### src/rtl/binary_to_gray.sv
// binary_to_gray: registered binary -> reflected Gray converter.
// Optional self-checker enabled by BINARY_TO_GRAY_CHECK_EN.
//
// Ports:
//   clk       in   system clock, rising edge
//   rst_n     in   async active-low reset
//   binary    in   [WIDTH-1:0] word to convert
//   in_valid  in   convert binary this cycle
//   gray      out  [WIDTH-1:0] registered Gray code
//   out_valid out  one pulse per accepted word
//   check_err out  sticky decode mismatch flag
//                  (only with BINARY_TO_GRAY_CHECK_EN)
module binary_to_gray #(
  parameter int WIDTH = 4
) (
  input  logic             clk,
  input  logic             rst_n,
  input  logic [WIDTH-1:0] binary,
  input  logic             in_valid,
  output logic [WIDTH-1:0] gray,
`ifdef BINARY_TO_GRAY_CHECK_EN
  output logic             out_valid,
  output logic             check_err
`else
  output logic             out_valid
`endif
);

  logic [WIDTH-1:0] gray_d;

  assign gray_d = binary ^ (binary >> 1);

  always_ff @(posedge clk or negedge rst_n) begin
    if (!rst_n) begin
      gray      <= '0;
      out_valid <= 1'b0;
    end else begin
      out_valid <= in_valid;
      if (in_valid)
        gray <= gray_d;
    end
  end

`ifdef BINARY_TO_GRAY_CHECK_EN
  logic [WIDTH-1:0] bin_q;
  logic [WIDTH-1:0] dec;

  // Copy of the accepted word, aligned with gray.
  always_ff @(posedge clk or negedge rst_n) begin
    if (!rst_n)
      bin_q <= '0;
    else if (in_valid)
      bin_q <= binary;
  end

  // Inverse: prefix XOR from the MSB down.
  always_comb begin
    dec = '0;
    dec[WIDTH-1] = gray[WIDTH-1];
    for (int i = WIDTH - 2; i >= 0; i--)
      dec[i] = dec[i+1] ^ gray[i];
  end

  always_ff @(posedge clk or negedge rst_n) begin
    if (!rst_n)
      check_err <= 1'b0;
    else if (out_valid && (dec != bin_q))
      check_err <= 1'b1;
  end
`endif

endmodule

### config.mk
export PLATFORM = ihp-sg13g2
export DESIGN_NAME = binary_to_gray
export DESIGN_NICKNAME = d
export VERILOG_FILES = /design/src/rtl/binary_to_gray.sv
export SDC_FILE = /design/constraint.sdc
export NUM_CORES = 1
export LEC_CHECK = 0
export ABC_AREA = 0
export BUFFER_PORTS_ARGS = -buffer_cell sg13g2_buf_2
export CAP_MARGIN = 20
export CORE_AREA = 25 25 88 91
export CTS_BUF_LIST = sg13g2_buf_4 sg13g2_buf_8
export DETAILED_ROUTE_END_ITERATION = 8
export DIE_AREA = 0 0 113 116
export GPL_TIMING_DRIVEN = 0
export SLEW_MARGIN = 10
export SYNTH_ARGS = -nofsm -noshare
export SYNTH_HDL_FRONTEND = slang
export SYNTH_SLANG_ARGS = --single-unit
### constraint.sdc
create_clock -name clk -period 0.9 [get_ports clk]
set_clock_uncertainty 0.05 [all_clocks]
set_input_delay 0.09 -clock clk [delete_from_list [all_inputs] [get_ports clk]]
set_output_delay 0.09 -clock clk [all_outputs]
set_load 0.01 [all_outputs]
### After elaboration in Yosys (flattened, before gate mapping)

Index checks and enable logic that the tools add are counted.

| storage, ports and cells | value |
|---|---|
| flip-flop bits (word level) | 5 |
| output and inout port bits | 5 |

| cells by class | value |
|---|---|
| bitwise gates (word level) | 1 |

Operators with widths:

| operator | number |
|---|---|
| $xor A4 B3 Y4 | 1 |

### Logic depth before layout (Yosys ltp)

Gate-level depths: netlist (run 1).

| logic depth | value |
|---|---|
| depth in word-level cells | 1 |
| gate-level depth with buffers | 2 |

### Worst setup path before layout (run 1)

OpenSTA, ideal clock, no wires.

| timing | value |
|---|---|
| kind | register to register |
| start point | reg, netlist name gray[3] |
| end point | reg gray[3] |
| setup time | 0.122 ns |
| arrival | 0.285 ns |
| data required time | 0.728 ns |
| slack | 0.444 ns |
| stages on the path, launching flop included | 2 |
| path through | dfrbpq_1 > mux2_1 |

RTL lines:

| what | RTL line | source |
|---|---|---|
| end signal: assignment | 40 | `gray <= gray_d;` |
| end: declaration | 20 | `output logic [WIDTH-1:0] gray,` |

### Final worst setup path (run 1)

| timing | value |
|---|---|
| start point | reg gray[2] |
| end point | out gray[2] |

No word-level cell between the ends.

==> results of run 1 <==
through the flow:
stage	hold slack, ns	setup slack (ns)	cell area, µm²	instances	power, mW
2_1_floorplan	0.07223	0.4436	355.6	15	0.3456
3_3_place_gp	0.1839	0.3805	455.4	26	0.3838
3_5_place_dp	0.1842	0.3810	455.4	26	0.3839
4_1_cts	0.01810	0.3190	504.4	30	0.5687
5_1_grt	0.02335	0.3015	504.4	30	0.5832
6_report	0.02008	0.3325	504.4	30	0.5597
sequential cells by signal, indices dropped and copies added, names as in the netlist:
signal	count
out_valid	1
gray	4
logic make-up after synthesis:
family	Yosys count	share of synthesized area, %
flops	5	68.88
xor+xnor	3	12.24
simple gates	3	6.122
compound gates	3	7.653
mux	1	5.102
per-layer routing:
layer	global-route usage (%)	up-vias	part of all wire, %
Metal1	-	83	-
Metal3	1.372	0	42
Metal5	0	-	0
Metal2	2.954	59	58
Metal4	0	0	0
worst reg2reg max path, stage delays in order (launching register included):
cell      delay, ns
dfrbpq_1       0.18
nor2_1         0.04
a21oi_1        0.06
report_power, final:
group	internal (mW)	switching (mW)	total (mW)
combinational	0.0280	0.0257	0.0537
sequential	0.319	0.00590	0.325
clock	0.124	0.0566	0.181
total	0.471	0.0882	0.560
layout make-up:
cell class	instances	area share (%)
clock buffer	3	8.633
multi-input combinational	10	21.94
clock inverter	1	1.079
sequential	5	48.56
timing repair buffer	11	19.78
worst min-delay path by stage:
| stage | from | to | slack [ns] |
|---|---|---|---|
| finish | in_valid | out_valid$_DFF_PN0_ | 0.02 |
| global route | in_valid | out_valid$_DFF_PN0_ | 0.02 |
| CTS | in_valid | out_valid$_DFF_PN0_ | 0.02 |
| detailed placement | in_valid | out_valid$_DFF_PN0_ | 0.18 |
| global placement | in_valid | out_valid$_DFF_PN0_ | 0.18 |
| floorplan | in_valid | out_valid$_DFF_PN0_ | 0.07 |
cells in the mapped netlist, drive strengths merged:
cell type	count
dfrbpq	5
a21oi	3
nor2	3
xnor2	3
mux2	1
==> results.toml, run 1 <==
[outcome]
outcome = "complete, no violations"

[timing]
rsz0062_at_grt = "no"
tightestPinTransition_ns = 0.07184
setup_tns_ns = 0
drv_fanout = 0
hold_viol_final = 0
slew_violations = 0
fin_crit_sh_pct = 63.05
slew_headroom_pct = 97.13
max_freq_mhz = 1762
finalCriticalPeriod_ns = 0.5675
setup_viol = 0

[setup_path]
r2r_end = "gray[2]$_DFFE_PN0P_"
start_kind = "flip-flop"
critPathLaunch = "gray[2]$_DFFE_PN0P_"
critPathKind = "reg2out"
cpPeakStageDelay_ns = 0.18
arrival_ns = 0.43
crit_buf_inv = 1
crit_family = "flip-flops"
crit_chain = "buf_2"
crit_path_end_kind = "output port"
cp_num_cells = 1
r2r_start = "gray[2]$_DFFE_PN0P_"
crit_fanout = 2
rr_worst_depth = 2
endpoint = "gray[2]"
required_ns = 0.76
critPathSlowestCell = "dfrbpq_1"
reg2reg_slack_ns = 0.44

[global_routing]
grt_max_degree = 9
grt_pass1_vias = 165
grt_usage_pct = 1.041
grt_pass1_wl_mm = 1.159
grt-ovfl-total = 0
antenna_found_initial = 0

[routing]
route.metal4.wl_um = 0
drt_pass1_iterations = 2
wl_per_cell_um = 28.37
vias = 142
wirelength_um = 851
ant_nets = 0
drtIter0Drc = 1
viasPerCell = 4.733
wl_metal3_um = 357
drc_errors = 0
drt-metal2-wl_um = 494

[min_path]
hp-class = "in2reg"
min_path_cells = 1

[floorplan]
rows = 17
start_util_pct = 8.869
boundaryPins = 12
taps = 0
die_height_um = 116
die_w_um = 113
die_area_um2 = 13110
fp.coreArea_um2 = 4010

[clock_tree]
postCtsSetupRepairBufs = 0
ctsHoldBuffers = 0
ctsResizeCount = 0
numCtsBuffers = 3
root_buffer = "buf_4"
clock_path_buffers = 2
cts_tree = "done"
htree_levels = 1
clkLatencyLatePin_ns = 0.16
clk_pin_slew_ns = 0.03
clock-sinks = 5

[yosys]
syn_area_um2 = 355.6
synth.area.top_cells = "dfrbpq_1, xnor2_1, a21oi_1, nor2_1, mux2_1"
ys_warn_count = 1
synth.distinct_cells = 5
synthesis.nets = 22
synthCells = 15
ys_seq_area_share_pct = 68.88
syn_area_per_cell_um2 = 23.71
synth_top_area_share_pct = 68.88
synth_area_leader_cell = "dfrbpq_1"
yosys_register_bits = 5

[final_layout]
multiInputGateArea_um2 = 110.7
nets = 38
layout-drive-gt1-share_pct = 46.67
n_fill_cell = 312
syn2layout_area_growth_pct = 41.84
diodes = 0
mostFrequentLayoutCells = "buf_2, dfrbpq_1"
mostFrequentLayoutCell = "buf_2"
fin_util_pct = 12.58
register_area_um2 = 244.9

[run]
maxCapViolations = 0

[pwr]
power_density_nw_per_um2 = 1110
ir_drop_mv = 2.267
leakagePower_nw = 217.5

[placed_design]
place.gp.congestion = 0.4676
port_buffers = 11
(Power assumes the default switching activity.)
==> inputs of run 2 (changes only) <==
Settings changed: ABC_AREA 0 to 1.
Clock period 0.9 ns to 0.8 ns, I/O delays scaled along.
==> run 2 against run 1 <==
Against the previous run:
- routed wire length is 16% higher
- global-route usage is 0.20 points higher
- worst setup slack worse by 0.26 ns
- clock power is 15% higher
- critical endpoint is now gray[2]$_DFFE_PN0P_
- cell area is 18% higher
- flip-flop and latch count stayed put
- sequential power is 12% higher
==> results.toml, run 2 <==
[final_layout]
nets = 51
mostFrequentLayoutCell = "buf_2"
diodes = 0
syn2layout_area_growth_pct = 38.56
largest_reg_flops = 4
layout-drive-gt1-share_pct = 48.84
fin_util_pct = 14.80
top_regs = "gray: 4 flops, out_valid: 1 flops"
mostFrequentLayoutCells = "buf_2, nand2_1, dfrbpq_1"
top_register = "gray"

[pwr]
leakagePower_nw = 215.2
power_density_nw_per_um2 = 1079
ir_drop_mv = 4.494

[floorplan]
rows = 17
boundaryPins = 12
start_util_pct = 10.68
fp.coreArea_um2 = 4010
die_height_um = 116
die_area_um2 = 13110
die_w_um = 113
taps = 0

[global_routing]
use_metal2_pct = 2.286
grt_pass1_wl_mm = 1.497
top_usage_layer = "Metal3"
grt_pass1_vias = 239
metal4_usage_pct = 0
grt_max_degree = 8
grtUsagemetal3_pct = 2.604
grt-ovfl-total = 0
grt_usage_pct = 1.237
antenna_found_initial = 0

[setup_path]
reg2reg_slack_ns = 0.35
arrival_ns = 0.72
rr_worst_depth = 2
crit_fanout = 7
r2r_start = "gray[2]$_DFFE_PN0P_"
r2r_end = "gray[2]$_DFFE_PN0P_"
path_common_cell = "nand2_1"
crit_path_end_kind = "flip-flop"
endpoint = "gray[2]$_DFFE_PN0P_"
critPathKind = "in2reg"
crit_chain = "dlygate4sd3_1 > buf_2 > inv_1 > nand2_1 > nand2_1"
critPathSlowestCell = "dlygate4sd3_1"
critPathLaunch = "in_valid"
required_ns = 0.79
cpPeakStageDelay_ns = 0.36
start_kind = "input port"

[routing]
wl_per_cell_um = 23.02
viasPerCell = 4.860
drtIter0Drc = 10
drt_pass1_iterations = 2
ant_nets = 0
vias = 209
wirelength_um = 990
drc_errors = 0

[placed_design]
hpwl_um = 829.3
place.gp.congestion = 0.4988
port_buffers = 11
place_ws_ns = 0.2906

[timing]
rsz0062_at_grt = "no"
max_freq_mhz = 1376
tightestPinTransition_ns = 0.07508
drv_fanout = 0
setup_tns_ns = 0
hold_viol_final = 0
slew_violations = 0
fin_crit_sh_pct = 90.83
slew_headroom_pct = 97.01
finalCriticalPeriod_ns = 0.7267
worst_slack_ns = 0.07335
setup_viol = 0

[min_path]
hp-class = "in2reg"

[yosys]
yosys_register_bits = 5
synthCells = 27
synth_top_area_share_pct = 57.20
syn_area_per_cell_um2 = 15.86
syn_area_um2 = 428.2
synthFlopType = "dfrbpq_1"
synth.distinct_cells = 9
ys_seq_area_share_pct = 57.20
synth_common_cells = "nand2_1, dfrbpq_1, nand2_2, nand3_1"
synth.most_common_cell = "nand2_1"
ys_warn_count = 1
synth.area.top_cells = "dfrbpq_1, nand2_1, nand2_2, nand3_1, inv_4"
synthesis.nets = 34
synth_area_leader_cell = "dfrbpq_1"

[clock_tree]
clkLatencyLatePin_ns = 0.16
root_buffer = "buf_4"
clk_pin_slew_ns = 0.03
htree_levels = 1
cts_tree = "done"
numCtsBuffers = 3
clock_path_buffers = 2
clock-sinks = 5

[run]
maxCapViolations = 0

[outcome]
outcome = "complete, no violations"
==> run 2: changes by cell type after synthesis, sizes merged <==
| cell | before | now |
|---|---|---|
| a21oi | 3 | 1 |
| inv | 0 | 5 |
| mux2 | 1 | 0 |
| nand2 | 0 | 12 |
| nand3 | 0 | 3 |
| nor2 | 3 | 1 |
| xnor2 | 3 | 0 |
==> run 2: timing repair <==
action,in CTS,in global routing
setup buffers,0,0
gates resized for setup,0,0
hold buffers,1,0
hold endpoints to repair,1,0
==> run 2: cell families after synthesis <==
group | count (synthesis) | synth area share, %
and+or+nand+nor | 16 | 30.93
DFF | 5 | 57.20
AOI/OAI and AO/OA | 1 | 2.119
buffers and inverters | 5 | 9.746
==> run 2: worst min-delay path by stage <==
stage	slack, ns	from	end	cells after the start
2_1_floorplan	0.06	in_valid	out_valid$_DFF_PN0_	0
3_3_place_gp	0.17	in_valid	out_valid$_DFF_PN0_	1
3_5_place_dp	0.17	in_valid	out_valid$_DFF_PN0_	1
4_1_cts	0.05	binary[3]	gray[3]$_DFFE_PN0P_	3
5_1_grt	0.06	binary[3]	gray[3]$_DFFE_PN0P_	3
6_report	0.05	binary[3]	gray[3]$_DFFE_PN0P_	3
==> run 2: power by group <==
group	internal (mW)	total (mW)	switching, mW
sequential	0.357	0.364	0.00674
combinational	0.0322	0.0682	0.0360
clock	0.140	0.208	0.0674
total	0.530	0.640	0.110
==> run 2: stage by stage <==
stage                     power [mW]  instances  area [µm²]  hold slack, ns
after floorplan               0.3910         27       428.2         0.06223
after global placement        0.4326         38       528.0          0.1672
after CTS                     0.6460         43       593.3         0.05096
final                         0.6400         43       593.3         0.05174
after global routing          0.6691         43       593.3         0.05967
after detailed placement      0.4335         38       528.0          0.1656
==> run 2: cell type report <==
class,count,area [µm²]
clock inverter,1,5.443
timing repair buffer,12,116.1
clock buffer,3,43.55
inverter,5,41.73
multi-input combinational,17,141.5
sequential,5,244.9
fill,306,3417
==> run 2: critical path: cells and delay by family <==
family | cells | cell delay, ns
and+or+nand+nor | 2 | 0.10
buffers and inverters | 3 | 0.54
==> run 2: routing by layer <==
layer,up-vias,wire length (µm)
Metal5,-,0
Metal2,91,377
Metal1,118,-
Metal3,0,612
Metal4,0,0
==> inputs of run 3 (changes only) <==
Settings changed: CELL_PAD_IN_SITES_DETAIL_PLACEMENT set to 1, CELL_PAD_IN_SITES_GLOBAL_PLACEMENT set to 1, PLACE_DENSITY_LB_ADDON set to 0.1.
Clock period 0.8 ns to 0.85 ns, I/O delays scaled along.
==> run 3 against run 2 <==
Against the previous run:
- flip-flop and latch count did not move
- register-to-register slack improved by 0.05 ns
- count of clock-buffer cells in the layout stayed put
- final cell count fell by 2.3%
- sequential share of layout area increased by 1.2 points
- via count down 11%
- combinational power fell by 10%
- non-clock buffer count down 1
- global-route usage about the same
- utilization decreased by 0.41 points
- die area unchanged
- cell area shrank 2.8%
==> results.toml, run 3 (synthesis results as in run 2) <==
[outcome]
outcome = "complete, no violations"

[routing]
ant_nets = 0
wirelength_mm = 1.031
drtIter0Drc = 9
viasPerCell = 4.452
wl_metal3_um = 419
drt_pass1_iterations = 2
wl_per_cell_um = 24.55
route.metal4.wl_um = 0
drc_errors = 0
vias = 187
drt-metal2-wl_um = 611

[setup_path]
crit_family = "flip-flops"
r2r_start = "gray[1]$_DFFE_PN0P_"
r2r_end = "gray[1]$_DFFE_PN0P_"
cpPeakStageDelay_ns = 0.18
rr_worst_depth = 2
arrival_ns = 0.43
crit_chain = "buf_2"
critPathSlowestCell = "dfrbpq_1"
start_kind = "flip-flop"
crit_path_end_kind = "output port"
reg2reg_slack_ns = 0.40
crit_buf_inv = 1
crit_fanout = 2
critPathKind = "reg2out"
required_ns = 0.71

[final_layout]
n_fill_cell = 319
mostFrequentLayoutCells = "buf_2, nand2_1, dfrbpq_1"
syn2layout_area_growth_pct = 34.75
top_regs = "gray: 4 flops, out_valid: 1 flops"
multiInputGateArea_um2 = 141.5
top_register = "gray"
mostFrequentLayoutCell = "buf_2"
diodes = 0
nets = 50
layout-drive-gt1-share_pct = 50.00
register_area_um2 = 244.9
fin_area_um2 = 577.0
final_cells = 42
largest_reg_flops = 4

[pwr]
power_density_nw_per_um2 = 1034
combPwrFrac_pct = 10.2
leakagePower_nw = 211.2
p_int_mw = 0.4959
swShare_pct = 16.82
clockPowerShare_pct = 32.4
power.switching_mw = 0.1003
ir_drop_mv = 0.9588
power_frac_seq_pct = 57.4

[timing]
slew_violations = 0
fin_crit_sh_pct = 66.30
finalCriticalPeriod_ns = 0.5636
setup_tns_ns = 0
drv_fanout = 0
setup_viol = 0
tightestPinTransition_ns = 0.07329
hold_viol_final = 0
slew_headroom_pct = 97.08
max_freq_mhz = 1774
rsz0062_at_grt = "no"

[floorplan]
boundaryPins = 12
rows = 17
die_height_um = 116
die_area_um2 = 13110
fp.coreArea_um2 = 4010
die_w_um = 113
start_util_pct = 10.68
taps = 0

[placed_design]
port_buffers = 11
placedCellCount = 38
place.gp.congestion = 0.4759
placed_area_um2 = 528.0

[clock_tree]
clk_pin_slew_ns = 0.03
clock_path_buffers = 2
htree_levels = 1
clkLatencyLatePin_ns = 0.15
root_buffer = "buf_4"
ctsResizeCount = 0
clock-sinks = 5
ctsHoldBuffers = 0
cts_tree = "done"
postCtsSetupRepairBufs = 0
numCtsBuffers = 3

[run]
maxCapViolations = 0

[min_path]
hold_path.startpoint = "in_valid"
min_path_cells = 1
hp-class = "in2reg"
hold_path_end = "out_valid$_DFF_PN0_"

[global_routing]
antenna_found_initial = 0
grt-ovfl-total = 0
grt_pass1_vias = 234
grt_max_degree = 8
grt_usage_pct = 1.252
grt_pass1_wl_mm = 1.598
run 3: changes by cell type in the layout (fill, tap and decap cells not counted), sizes merged:
| cell | delta |
|---|---|
| dlygate4sd3 | -1 |
run 3: worst max-delay path by stage:
stage | end | cells after the start | from | slack [ns]
4_1_cts | gray[1] | 1 | gray[1]$_DFFE_PN0P_ | 0.27
5_1_grt | gray[1] | 1 | gray[1]$_DFFE_PN0P_ | 0.25
3_5_place_dp | gray[1]$_DFFE_PN0P_ | 5 | binary[2] | 0.32
3_3_place_gp | gray[1]$_DFFE_PN0P_ | 4 | binary[2] | 0.33
2_1_floorplan | gray[3]$_DFFE_PN0P_ | 2 | gray[3]$_DFFE_PN0P_ | 0.41
6_report | gray[1] | 1 | gray[1]$_DFFE_PN0P_ | 0.29
run 3: area by class of cell:
| class | count | share of cell area [%] |
|---|---|---|
| clock inverter | 1 | 0.9434 |
| timing repair buffer | 11 | 17.30 |
| clock buffer | 3 | 7.547 |
| multi-input combinational | 17 | 24.53 |
| sequential | 5 | 42.45 |
| inverter | 5 | 7.233 |
run 3: metrics by stage:
| step | hold slack (ns) | power (mW) | util (%) | worst slack [ns] |
|---|---|---|---|---|
| after floorplan | 0.06723 | 0.3680 | - | 0.4071 |
| after global placement | 0.1796 | 0.4087 | 13.17 | 0.3301 |
| after detailed placement | 0.1763 | 0.4085 | 13.17 | 0.3187 |
| after CTS | 0.01303 | 0.6057 | 14.39 | 0.2715 |
| after global routing | 0.01305 | 0.6270 | 14.39 | 0.2450 |
| final | 0.01161 | 0.5965 | 14.39 | 0.2865 |
run 3: routing by layer:
metal	GRT usage, %	vias to the layer above	share of wire [%]
Metal1	-	116	-
Metal2	3.235	71	59
Metal3	1.904	0	41
Metal4	0	0	0
Metal5	0	-	0
run 3: power groups by stage:
stage | clock network, mW | registers (mW) | logic [mW]
2_1_floorplan | 0 | 0.349 | 0.0194
3_3_place_gp | 0 | 0.344 | 0.0645
3_5_place_dp | 0 | 0.345 | 0.0639
4_1_cts | 0.198 | 0.343 | 0.0647
5_1_grt | 0.211 | 0.345 | 0.0710
6_report | 0.193 | 0.342 | 0.0611
